## src/rtl/tc_pl_spi_pkg.sv

```systemverilog
// Shared types and helpers for the tc_pl_spi_master SPI engine.
//   DEF_DATA_W / DEF_AGP0_25 : default transaction width and chip-select width
//   spi_state_e              : engine state encoding
//   eff_len()                : maps a requested bit count onto the usable range
//   max3()                   : sizing helper for the CS phase counter
package tc_pl_spi_pkg;

    localparam int unsigned DEF_DATA_W  = 24;
    localparam int unsigned DEF_AGP0_25 = 8;

    typedef enum logic [2:0] {
        IDLE,
        SETUP,
        SHIFT,
        HOLD,
        GAP
    } spi_state_e;

    // A length of zero or beyond the data width means a full-width transfer.
    function automatic int unsigned eff_len(input int unsigned len, input int unsigned data_w);
        return ((len == 0) || (len > data_w)) ? data_w : len;
    endfunction

    function automatic int unsigned max3(input int unsigned a, input int unsigned b,
                                         input int unsigned c);
        int unsigned m;
        m = (a > b) ? a : b;
        return (m > c) ? m : c;
    endfunction

endpackage

```

## src/rtl/tc_pl_spi_master_if.sv

```systemverilog
// Command/response bus of the SPI engine.
//   master : command issuer (drives cmd_*, observes ready/response/busy)
//   slave  : SPI engine (accepts cmd_*, returns rsp_*, cmd_ready, busy)
interface tc_pl_spi_master_if
    import tc_pl_spi_pkg::*;
#(
    parameter int unsigned DATA_W  = DEF_DATA_W,
    parameter int unsigned AGP0_25 = DEF_AGP0_25
);
    localparam int unsigned LEN_W = $clog2(DATA_W + 1);

    logic               cmd_valid;
    logic               cmd_ready;
    logic [AGP0_25-1:0] cmd_sel;
    logic [LEN_W-1:0]   cmd_len;
    logic [DATA_W-1:0]  cmd_data;
    logic               rsp_valid;
    logic [DATA_W-1:0]  rsp_data;
    logic               busy;

    modport master (
        output cmd_valid, cmd_sel, cmd_len, cmd_data,
        input  cmd_ready, rsp_valid, rsp_data, busy
    );

    modport slave (
        input  cmd_valid, cmd_sel, cmd_len, cmd_data,
        output cmd_ready, rsp_valid, rsp_data, busy
    );

endinterface

```

## src/rtl/tc_pl_spi_sclk_gen.sv

```systemverilog
// SCLK timing generator: counts CLK_DIV clk cycles per SCLK half period and
// flags the cycle whose closing edge must drive SCLK high (rise_c) or low (fall_c).
//   clk, rst : clock, synchronous active-high reset
//   en       : run enable; when low the divider restarts at the low phase
//   rise_c   : next edge drives SCLK 0->1
//   fall_c   : next edge drives SCLK 1->0
module tc_pl_spi_sclk_gen #(
    parameter int unsigned CLK_DIV = 4
) (
    input  logic clk,
    input  logic rst,
    input  logic en,
    output logic rise_c,
    output logic fall_c
);
    localparam int unsigned DIV_W = $clog2(CLK_DIV + 1);

    logic [DIV_W-1:0] cnt_q;
    logic             high_q;
    logic             wrap_c;

    assign wrap_c = en && (cnt_q == DIV_W'(CLK_DIV - 1));
    assign rise_c = wrap_c && !high_q;
    assign fall_c = wrap_c && high_q;

    // Half-period divider; always restarts from the low phase when re-enabled.
    always_ff @(posedge clk) begin
        if (rst || !en) begin
            cnt_q  <= '0;
            high_q <= 1'b0;
        end else if (wrap_c) begin
            cnt_q  <= '0;
            high_q <= ~high_q;
        end else begin
            cnt_q  <= cnt_q + DIV_W'(1);
        end
    end

endmodule

```

## src/rtl/tc_pl_spi_master.sv

```systemverilog
// Single-channel SPI master, mode 0, MSB first.
//   clk, rst  : clock, synchronous active-high reset
//   bus       : command/response bus (slave side)
//   chip_sel  : one-hot device select latched at command accept
//   spi_CSN   : active-low frame
//   spi_SCLK  : serial clock
//   spi_MOSI  : serial data out
//   spi_MISO  : serial data in from the chip-select fan-out
module tc_pl_spi_master
    import tc_pl_spi_pkg::*;
#(
    parameter int unsigned DATA_W   = DEF_DATA_W,
    parameter int unsigned AGP0_25  = DEF_AGP0_25,
    parameter int unsigned CLK_DIV  = 4,
    parameter int unsigned CS_SETUP = 2,
    parameter int unsigned CS_HOLD  = 2,
    parameter int unsigned CS_GAP   = 4
) (
    input  logic               clk,
    input  logic               rst,
    tc_pl_spi_master_if.slave  bus,
    output logic [AGP0_25-1:0] chip_sel,
    output logic               spi_CSN,
    output logic               spi_SCLK,
    output logic               spi_MOSI,
    input  logic               spi_MISO
);
    localparam int unsigned LEN_W = $clog2(DATA_W + 1);
    localparam int unsigned PH_W  = $clog2(max3(CS_SETUP, CS_HOLD, CS_GAP) + 1);

    spi_state_e         state_q, state_d;
    logic [PH_W-1:0]    phase_q, phase_d;
    logic [LEN_W-1:0]   bits_q, bits_d;
    logic [LEN_W-1:0]   len_eff;
    logic [DATA_W-1:0]  shreg_q, shreg_d;
    logic [DATA_W-1:0]  rx_q, rx_d;
    logic [AGP0_25-1:0] sel_q, sel_d;
    logic               csn_q, csn_d;
    logic               sclk_q, sclk_d;
    logic               mosi_q, mosi_d;
    logic               rsp_valid_q, rsp_valid_d;
    logic [DATA_W-1:0]  rsp_data_q, rsp_data_d;
    logic               busy_q, busy_d;
    logic               ready_q, ready_d;
    logic               rise_c, fall_c;

    tc_pl_spi_sclk_gen #(
        .CLK_DIV (CLK_DIV)
    ) u_sclk_gen (
        .clk    (clk),
        .rst    (rst),
        .en     (state_q == SHIFT),
        .rise_c (rise_c),
        .fall_c (fall_c)
    );

    // Next-state and next-output logic.
    always_comb begin
        state_d     = state_q;
        phase_d     = phase_q;
        bits_d      = bits_q;
        shreg_d     = shreg_q;
        rx_d        = rx_q;
        sel_d       = sel_q;
        csn_d       = csn_q;
        sclk_d      = sclk_q;
        mosi_d      = mosi_q;
        rsp_valid_d = 1'b0;
        rsp_data_d  = rsp_data_q;
        len_eff     = LEN_W'(eff_len(32'(bus.cmd_len), DATA_W));

        unique case (state_q)
            IDLE: begin
                if (bus.cmd_valid && ready_q) begin
                    state_d = SETUP;
                    phase_d = '0;
                    bits_d  = len_eff;
                    sel_d   = bus.cmd_sel;
                    // Left-align so the first bit to send is always the MSB.
                    shreg_d = bus.cmd_data << (DATA_W - 32'(len_eff));
                    rx_d    = '0;
                    csn_d   = 1'b0;
                    sclk_d  = 1'b0;
                    mosi_d  = shreg_d[DATA_W-1];
                end
            end
            SETUP: begin
                if (phase_q == PH_W'(CS_SETUP - 1)) begin
                    state_d = SHIFT;
                    phase_d = '0;
                end else begin
                    phase_d = phase_q + PH_W'(1);
                end
            end
            SHIFT: begin
                if (rise_c) begin
                    sclk_d = 1'b1;
                    rx_d   = {rx_q[DATA_W-2:0], spi_MISO};
                end
                if (fall_c) begin
                    sclk_d = 1'b0;
                    if (bits_q == LEN_W'(1)) begin
                        // MOSI keeps the last bit through HOLD.
                        state_d = HOLD;
                        phase_d = '0;
                    end else begin
                        bits_d  = bits_q - LEN_W'(1);
                        shreg_d = shreg_q << 1;
                        mosi_d  = shreg_q[DATA_W-2];
                    end
                end
            end
            HOLD: begin
                if (phase_q == PH_W'(CS_HOLD - 1)) begin
                    csn_d       = 1'b1;
                    rsp_valid_d = 1'b1;
                    rsp_data_d  = rx_q;
                    phase_d     = '0;
                    // The last gap cycle is spent in IDLE so accept lands CS_GAP after CSN rises.
                    state_d     = (CS_GAP > 1) ? GAP : IDLE;
                end else begin
                    phase_d = phase_q + PH_W'(1);
                end
            end
            GAP: begin
                if (phase_q == PH_W'(CS_GAP - 2)) begin
                    state_d = IDLE;
                    phase_d = '0;
                end else begin
                    phase_d = phase_q + PH_W'(1);
                end
            end
            default: begin
                state_d = IDLE;
            end
        endcase

        busy_d  = (state_d != IDLE);
        ready_d = (state_d == IDLE);
    end

    // State and output registers.
    always_ff @(posedge clk) begin
        if (rst) begin
            state_q     <= IDLE;
            phase_q     <= '0;
            bits_q      <= '0;
            shreg_q     <= '0;
            rx_q        <= '0;
            sel_q       <= '0;
            csn_q       <= 1'b1;
            sclk_q      <= 1'b0;
            mosi_q      <= 1'b0;
            rsp_valid_q <= 1'b0;
            rsp_data_q  <= '0;
            busy_q      <= 1'b0;
            ready_q     <= 1'b1;
        end else begin
            state_q     <= state_d;
            phase_q     <= phase_d;
            bits_q      <= bits_d;
            shreg_q     <= shreg_d;
            rx_q        <= rx_d;
            sel_q       <= sel_d;
            csn_q       <= csn_d;
            sclk_q      <= sclk_d;
            mosi_q      <= mosi_d;
            rsp_valid_q <= rsp_valid_d;
            rsp_data_q  <= rsp_data_d;
            busy_q      <= busy_d;
            ready_q     <= ready_d;
        end
    end

    assign bus.cmd_ready = ready_q;
    assign bus.rsp_valid = rsp_valid_q;
    assign bus.rsp_data  = rsp_data_q;
    assign bus.busy      = busy_q;
    assign chip_sel      = sel_q;
    assign spi_CSN       = csn_q;
    assign spi_SCLK      = sclk_q;
    assign spi_MOSI      = mosi_q;

endmodule
```

## src/flat_wrapper.sv

```systemverilog
// flat-port wrapper written by rule: the top's interface ports become plain ports
module tc_pl_spi_master_flat import tc_pl_spi_pkg::*;
#(
    parameter int unsigned DATA_W   = DEF_DATA_W,
    parameter int unsigned AGP0_25  = DEF_AGP0_25,
    parameter int unsigned CLK_DIV  = 4,
    parameter int unsigned CS_SETUP = 2,
    parameter int unsigned CS_HOLD  = 2,
    parameter int unsigned CS_GAP   = 4
)
  (clk, rst, chip_sel, spi_CSN, spi_SCLK, spi_MOSI, spi_MISO, bus_cmd_valid, bus_cmd_sel, bus_cmd_len, bus_cmd_data, bus_cmd_ready, bus_rsp_valid, bus_rsp_data, bus_busy);
  tc_pl_spi_master_if #(.DATA_W(DATA_W), .AGP0_25(AGP0_25)) bus_i ();
  input  logic clk;
  input  logic rst;
  output logic [AGP0_25-1:0] chip_sel;
  output logic spi_CSN;
  output logic spi_SCLK;
  output logic spi_MOSI;
  input  logic spi_MISO;
  input wire logic [$bits(bus_i.cmd_valid)-1:0] bus_cmd_valid;
  input wire logic [$bits(bus_i.cmd_sel)-1:0] bus_cmd_sel;
  input wire logic [$bits(bus_i.cmd_len)-1:0] bus_cmd_len;
  input wire logic [$bits(bus_i.cmd_data)-1:0] bus_cmd_data;
  output wire logic [$bits(bus_i.cmd_ready)-1:0] bus_cmd_ready;
  output wire logic [$bits(bus_i.rsp_valid)-1:0] bus_rsp_valid;
  output wire logic [$bits(bus_i.rsp_data)-1:0] bus_rsp_data;
  output wire logic [$bits(bus_i.busy)-1:0] bus_busy;
  assign bus_i.cmd_valid = bus_cmd_valid;
  assign bus_i.cmd_sel = bus_cmd_sel;
  assign bus_i.cmd_len = bus_cmd_len;
  assign bus_i.cmd_data = bus_cmd_data;
  assign bus_cmd_ready = bus_i.cmd_ready;
  assign bus_rsp_valid = bus_i.rsp_valid;
  assign bus_rsp_data = bus_i.rsp_data;
  assign bus_busy = bus_i.busy;
  tc_pl_spi_master #(.DATA_W(DATA_W), .AGP0_25(AGP0_25), .CLK_DIV(CLK_DIV), .CS_SETUP(CS_SETUP), .CS_HOLD(CS_HOLD), .CS_GAP(CS_GAP)) u_core (.clk(clk), .rst(rst), .bus(bus_i), .chip_sel(chip_sel), .spi_CSN(spi_CSN), .spi_SCLK(spi_SCLK), .spi_MOSI(spi_MOSI), .spi_MISO(spi_MISO));
endmodule
```

## config.mk

```make
export PLATFORM = ihp-sg13g2
export DESIGN_NAME = tc_pl_spi_master_flat
export DESIGN_NICKNAME = d
export VERILOG_FILES = /design/src/rtl/tc_pl_spi_pkg.sv /design/src/rtl/tc_pl_spi_master_if.sv /design/src/rtl/tc_pl_spi_sclk_gen.sv /design/src/rtl/tc_pl_spi_master.sv /design/src/flat_wrapper.sv
export SDC_FILE = /design/constraint.sdc
export NUM_CORES = 1
export LEC_CHECK = 0
export ABC_AREA = 0
export ABC_CLOCK_PERIOD_IN_PS = 3700
export BUFFER_PORTS_ARGS = -buffer_cell sg13g2_buf_4
export CAP_MARGIN = 20
export CELL_PAD_IN_SITES_DETAIL_PLACEMENT = 0
export CELL_PAD_IN_SITES_GLOBAL_PLACEMENT = 2
export CORE_MARGIN = 35
export CORE_UTILIZATION = 42
export CTS_BUF_LIST = sg13g2_buf_8
export DETAILED_ROUTE_END_ITERATION = 10
export GPL_TIMING_DRIVEN = 0
export PLACE_DENSITY_LB_ADDON = 0.1
export SKIP_LAST_GASP = 1
export SYNTH_ARGS = -nofsm -noshare
export SYNTH_HDL_FRONTEND = slang
export SYNTH_HIERARCHICAL = 1
export SYNTH_SLANG_ARGS = --single-unit
```

## constraint.sdc

```tcl
create_clock -name clk -period 3.7 [get_ports clk]
set_input_delay 0.37 -clock clk [delete_from_list [all_inputs] [get_ports clk]]
set_output_delay 0.37 -clock clk [all_outputs]
set_load 0.01 [all_outputs]
```

### After elaboration in Yosys (flattened, before gate mapping)

Cells that the tools add are included.

| storage, ports and cells | value |
|---|---|
| output and inout port bits | 38 |
| RAM bits | 0 |
| latch bits | 0 |
| memories | 0 |
| logic and storage cells | 99 |
| input port bits | 41 |
| memory bits (read-only) | 0 |
| bits in registers | 100 |

| cells by class | value |
|---|---|
| $add $sub $neg | 4 |
| bitwise operators | 2 |
| shifts and indexed selects | 1 |
| magnitude comparators | 1 |
| equality and inequality tests | 15 |
| div/mod/pow operators | 0 |
| mux-type cells | 36 |
| multipliers | 0 |
| reductions and logical operators | 25 |

Operators by type and width:

| cell | count |
|---|---|
| $mux W23 | 3 |
| $mux W24 | 2 |
| $pmux W24 S2 | 1 |
| $pmux W23 S2 | 1 |
| $mux W3 | 11 |
| $shl A24 B32 Y24 | 1 |
| $mux W5 | 4 |
| $pmux W3 S5 | 1 |
| $eq A3 B2 Y1 const B | 4 |
| $pmux W3 S4 | 1 |
| $ne A2 B1 Y1 const B | 5 |
| $pmux W5 S2 | 1 |
| $reduce_and A3 Y1 | 3 |
| $mux W1 | 8 |
| $reduce_and A4 Y1 | 2 |
| $add A3 B1 Y3 const B | 2 |
| $eq A3 B1 Y1 const B | 2 |
| $logic_not A3 Y1 | 2 |
| $pmux W1 S2 | 3 |
| $reduce_or A2 Y1 | 3 |
| $sub A5 B5 Y6 const A | 1 |
| $eq A5 B1 Y1 const B | 1 |
| $gt A5 B5 Y1 const B | 1 |
| $logic_not A5 Y1 | 1 |
| other kinds (12) | 20 |

### Logic depth before layout (Yosys ltp)

| logic depth | value |
|---|---|
| depth in word-level cells | 7 |
| depth in mapped cells | 15 |

### Hierarchy

The synthesis kept the hierarchy.

By module, submodules not included:

| module | times used | area an instance (µm²) | cells each |
|---|---|---|---|
| tc_pl_spi_master | 1 | 10964.0 | 760 |
| tc_pl_spi_sclk_gen | 1 | 333.8 | 19 |

### Worst setup path after synthesis

OpenSTA, ideal clock, no wires.

| path | value |
|---|---|
| path type | register to register |
| from | register u_core.state_q[0] |
| to | register u_core.shreg_q[2] |
| arrival time | 1.813 ns |
| clock period less this slack | 1.944 ns |
| slack | 1.756 ns |
| required time | 3.569 ns |
| stages on the path, launching flop included | 16 |
| buffers on the path | 5 |
| cells stage by stage | dfrbpq_1 > buf_2 > nor2_2 > nand2_1 > inv_1 > buf_2 > buf_2 > inv_1 > nor4_1 > inv_1 > a21o_1 > a21oi_1 > buf_2 > buf_4 > nor2_1 > nor3_1 |

| between the ends | value |
|---|---|
| cells in the longest elaborated chain, start to end | 5 |
| elaborated cells between the ends (all ways) | 10 |
| those cells by class | eq/ne: 4; mux: 1; reduce/logical: 5 |

RTL lines:

| item | line | source |
|---|---|---|
| start, declared | tc_pl_spi_master.sv:31 | `spi_state_e state_q, state_d;` |
| start signal, assigned | tc_pl_spi_master.sv:159 | `state_q <= state_d;` |
| $eq A3 B2 Y1 | tc_pl_spi_master.sv:52 | `.en (state_q == SHIFT),` |
| $logic_and A1 B1 Y1 | tc_pl_spi_sclk_gen.sv:22 | `assign wrap_c = en && (cnt_q == DIV_W'(CLK_DIV - 1));` |
| $logic_and A1 B1 Y1 | tc_pl_spi_sclk_gen.sv:24 | `assign fall_c = wrap_c && high_q;` |
| named net u_core.fall_c | tc_pl_spi_master.sv:45 | `logic rise_c, fall_c;` |
| $ne A2 B1 Y1 (no source line) | n/a |  |
| $reduce_and A4 Y1 (no source line) | n/a |  |
| end signal, assigned | tc_pl_spi_master.sv:162 | `shreg_q <= shreg_d;` |
| end, declared | tc_pl_spi_master.sv:35 | `logic [DATA_W-1:0] shreg_q, shreg_d;` |

The timed path passes the listed nets, and every way through them passes these cells.
A chain may end at the register's enable or synchronous reset.

### Worst setup path after layout

| path | value |
|---|---|
| from | register u_core.state_q[2] |
| to | register u_core.shreg_q[2] |

Same word-level chain as after synthesis.

==> results.py <==
metrics = {
    "placed_design": {
        "gp_congestion": 0.507,
        "dpl.hpwl_mm": 24.0,
        "io_buffers": 74,
    },
    "critical_path": {
        "path_class": "flop to flop",
        "startpoint_type": "flop",
        "crit_arrival_ns": 3.17,
        "cp.required_ns": 3.80,
        "rrSetupSlack_ns": 0.62,
        "end_kind": "flop",
        "crit_fanout": 8,
    },
    "timing": {
        "drv_fanout": 1,
        "fin_tns_setup_ns": 0,
        "setup_viol": 0,
        "hold_viol": 0,
        "min_period_ns": 3.08,
        "skew_ns": 0.00959,
        "maxClockFrequency_ghz": 0.325,
        "post-route-period-util_pct": 83.1,
        "maxSlewHeadroom_pct": 84.5,
        "hold_ws_ns": 0.292,
        "rsz0062_at_grt": "no",
        "tightest_slew_ns": 0.387,
        "slew_violations": 0,
    },
    "detailed_routing": {
        "route.detailed.drc": 0,
        "wl_metal3_mm": 12.6,
        "vias_per_cell": 6.14,
        "routed_wl_mm": 29.2,
        "drt_iter0_drc": 398,
        "first_pass_iters": 4,
        "metal2_length_mm": 15.3,
        "route.vias.total": 6350,
        "wire_per_inst_microns": 28.2,
        "wl_metal4_mm": 1.29,
        "antenna_left": 0,
    },
    "status": {
        "violations": "fanout limit",
        "status": "finished with violations",
    },
    "grt": {
        "grt_use_total_pct": 7.07,
        "grt_max_degree": 17,
        "grt_pass1_vias": 6423,
        "grt_first_pass_wirelength_mm": 44.5,
        "antenna_found_initial": 0,
        "grt_overflow_total": 0,
    },
    "synthesis": {
        "ys_seq_elements": 100,
        "ys_seq_area_share_pct": 43.4,
        "netlist_instances": 779,
        "postSynthAreaPerCell_sq_um": 14.5,
        "netlist-cell-type-count": 36,
        "yosysWarnings": 5,
        "synth_ff_type": "dfrbpq_1",
        "netlist_area_sq_mm": 0.0113,
    },
    "clock_tree": {
        "htreeDepth": 4,
        "cts_setup_buffers": 0,
        "cts_tree": "built",
        "cts_root_buf": "buf_8",
        "clkTransAtPathRegs_ns": 0.03,
        "cts_inserted_buffers": 17,
        "clockBufferDepth": 2,
        "insertion_delay_ns": 0.24,
        "postCtsHoldBufs": 0,
        "cts_num_sinks": 100,
        "cts_resized": 0,
    },
    "final_layout": {
        "area_growth_pct": 23.5,
        "diodes": 0,
        "final_nets": 1066,
        "drive_gt1_share_pct": 14.3,
    },
    "hold_path": {
        "hold_class": "flop to flop",
    },
    "die": {
        "taps": 0,
        "rows": 42,
        "ios": 79,
        "dieArea_sq_mm": 0.0548,
        "die_w_microns": 234,
        "core_area_sq_mm": 0.0260,
        "initial_core_util_pct": 43.5,
        "fp.dieH_microns": 234,
    },
    "pwr": {
        "power.internal_mw": 2.03,
        "vdd_drop_max_mv": 3.02,
        "power_density_mw_per_mm2": 184,
        "p_comb_share_pct": 15.6,
        "leakagePower_nw": 820,
        "switching_power_mw": 0.535,
        "p_sw_share_pct": 20.8,
        "clkPwrFrac_pct": 24.2,
        "p_seq_share_pct": 60.2,
    },
    "flow_run": {
        "max_cap_viol_count": 0,
    },
}
==> area by class of cell <==
type / instances / area [sq um]
plain buffers: 72 / 764
multi-input cells: 582 / 5500
repair buffers: 129 / 1470
clock buffers: 17 / 401
tie cells: 100 / 726
fillers: 1524 / 12000
flip-flops and latches: 100 / 4900
inverters: 23 / 125
clock inverters: 12 / 65.3
==> layout by cell type, fill, tap and decap left out, types with 2 or more instances in the layout <==
master | netlist | final
nor2_2 | 4 | 4
buf_4 | 10 | 84
dfrbpq_1 | 100 | 100
nor4_1 | 11 | 11
and3_1 | 3 | 3
nand4_1 | 4 | 4
nor3_1 | 24 | 24
tiehi | 2 | 100
buf_2 | 30 | 30
mux4_1 | 2 | 2
buf_8 | 7 | 24
or2_1 | 21 | 21
nor2b_1 | 5 | 5
a22oi_1 | 12 | 12
o21ai_1 | 54 | 54
buf_1 | 25 | 80
nand3b_1 | 4 | 4
mux2_1 | 11 | 11
xnor2_1 | 4 | 4
nand3_1 | 39 | 39
nand2_1 | 130 | 130
or3_1 | 5 | 5
nor2_1 | 58 | 58
inv_1 | 23 | 35
a221oi_1 | 40 | 40
a21o_1 | 6 | 6
a21oi_1 | 97 | 97
nand2b_1 | 31 | 31
and2_1 | 10 | 10
==> routing by layer <==
metal	up-vias	part of all wire (%)	GRT usage, %
Metal1	3201	-	-
Metal2	2942	52	17.8
Metal3	202	43	11.0
Metal4	5	4.4	0.179
Metal5	-	0.048	0
==> flip-flops by register name, indices dropped and copies added (netlist names) <==
| register | count |
|---|---|
| u_core/spi_CSN | 1 |
| u_core/bus.rsp_data | 24 |
| u_core/bus.busy | 1 |
| u_core/spi_MOSI | 1 |
| u_core/rx_q | 24 |
| u_core/bits_q | 5 |
| u_core/state_q | 3 |
| u_core/phase_q | 3 |
| u_core/bus.rsp_valid | 1 |
| u_core/chip_sel | 8 |
| u_core/bus.cmd_ready | 1 |
| u_core/u_sclk_gen/high_q | 1 |
| u_core/u_sclk_gen/cnt_q | 3 |
| u_core/spi_SCLK | 1 |
| u_core/shreg_q | 23 |
==> through the flow <==
step                      instances  util (%)  cell area [sq um]  setup WS (ns)  power (mW)
after floorplan                 877         -              12000           1.76        1.80
after CTS                      1035      53.7              13900          0.590        2.58
final                          1035      53.7              13900          0.624        2.57
after detailed placement       1006      51.9              13500          0.625        1.96
after global routing           1035      53.7              13900          0.279        2.67
after global placement          951      50.3              13100           1.20        1.93
==> final timing paths <==
check,start,to,depth (start not counted)
max,u_core/state_q[2]$_SDFF_PP0_,u_core/shreg_q[2]$_SDFFE_PP0P_,19
min,u_core/shreg_q[17]$_SDFFE_PP0P_,u_core/shreg_q[17]$_SDFFE_PP0P_,2
max reg2reg,u_core/state_q[2]$_SDFF_PP0_,u_core/shreg_q[2]$_SDFFE_PP0P_,19
min reg2reg,u_core/shreg_q[17]$_SDFFE_PP0P_,u_core/shreg_q[17]$_SDFFE_PP0P_,2
==> cells in the mapped netlist, types with 4 or more instances <==
master,count,share of area [%]
dfrbpq_1,100,43
nor3_1,24,1.9
a21oi_1,97,7.8
nand2b_1,31,2.5
nand3b_1,4,0.45
nor2b_1,5,0.40
or3_1,5,0.56
buf_8,7,1.5
a221oi_1,40,5.1
nand3_1,39,3.1
and2_1,10,0.80
nor2_1,58,3.7
o21ai_1,54,4.3
nand2_1,130,8.4
nand4_1,4,0.39
xnor2_1,4,0.51
buf_1,25,1.6
nor2_2,4,0.39
buf_4,10,1.3
or2_1,21,1.7
nor4_1,11,1.1
buf_2,30,2.4
a21o_1,6,0.67
mux2_1,11,1.8
inv_1,23,1.1
a22oi_1,12,1.2
==> power groups by stage <==
stage	registers [mW]	logic [mW]	clock network, mW
2_1_floorplan	1.56	0.247	0
3_3_place_gp	1.56	0.373	0
3_5_place_dp	1.56	0.396	0
4_1_cts	1.55	0.397	0.637
5_1_grt	1.55	0.442	0.680
6_report	1.55	0.401	0.621
==> worst max-delay path, cell delays in order, from the launching register on <==
cell and delay, ns:
dfrbpq_1 0.17, buf_4 0.07, buf_1 0.13, nor2_2 0.20, nand2_1 0.15, inv_1 0.14
buf_2 0.13, buf_2 0.11, buf_1 0.17, inv_1 0.07, nor4_1 0.30, inv_1 0.12
a21o_1 0.18, a21oi_1 0.13, buf_2 0.13, buf_1 0.22, buf_4 0.17, buf_1 0.17
nor2_1 0.07, nor3_1 0.10
==> kinds of logic (layout without fill, tap and decap cells) <==
logic type	after synthesis	after routing	share of synthesized area, %
compound gates	210	210	19.2
xor+xnor	4	4	0.514
buf+inv	95	253	7.87
flops	100	100	43.4
mux	13	13	2.44
other cells	2	100	0.128
simple gates	355	355	26.5
(Power assumes the default switching activity.)
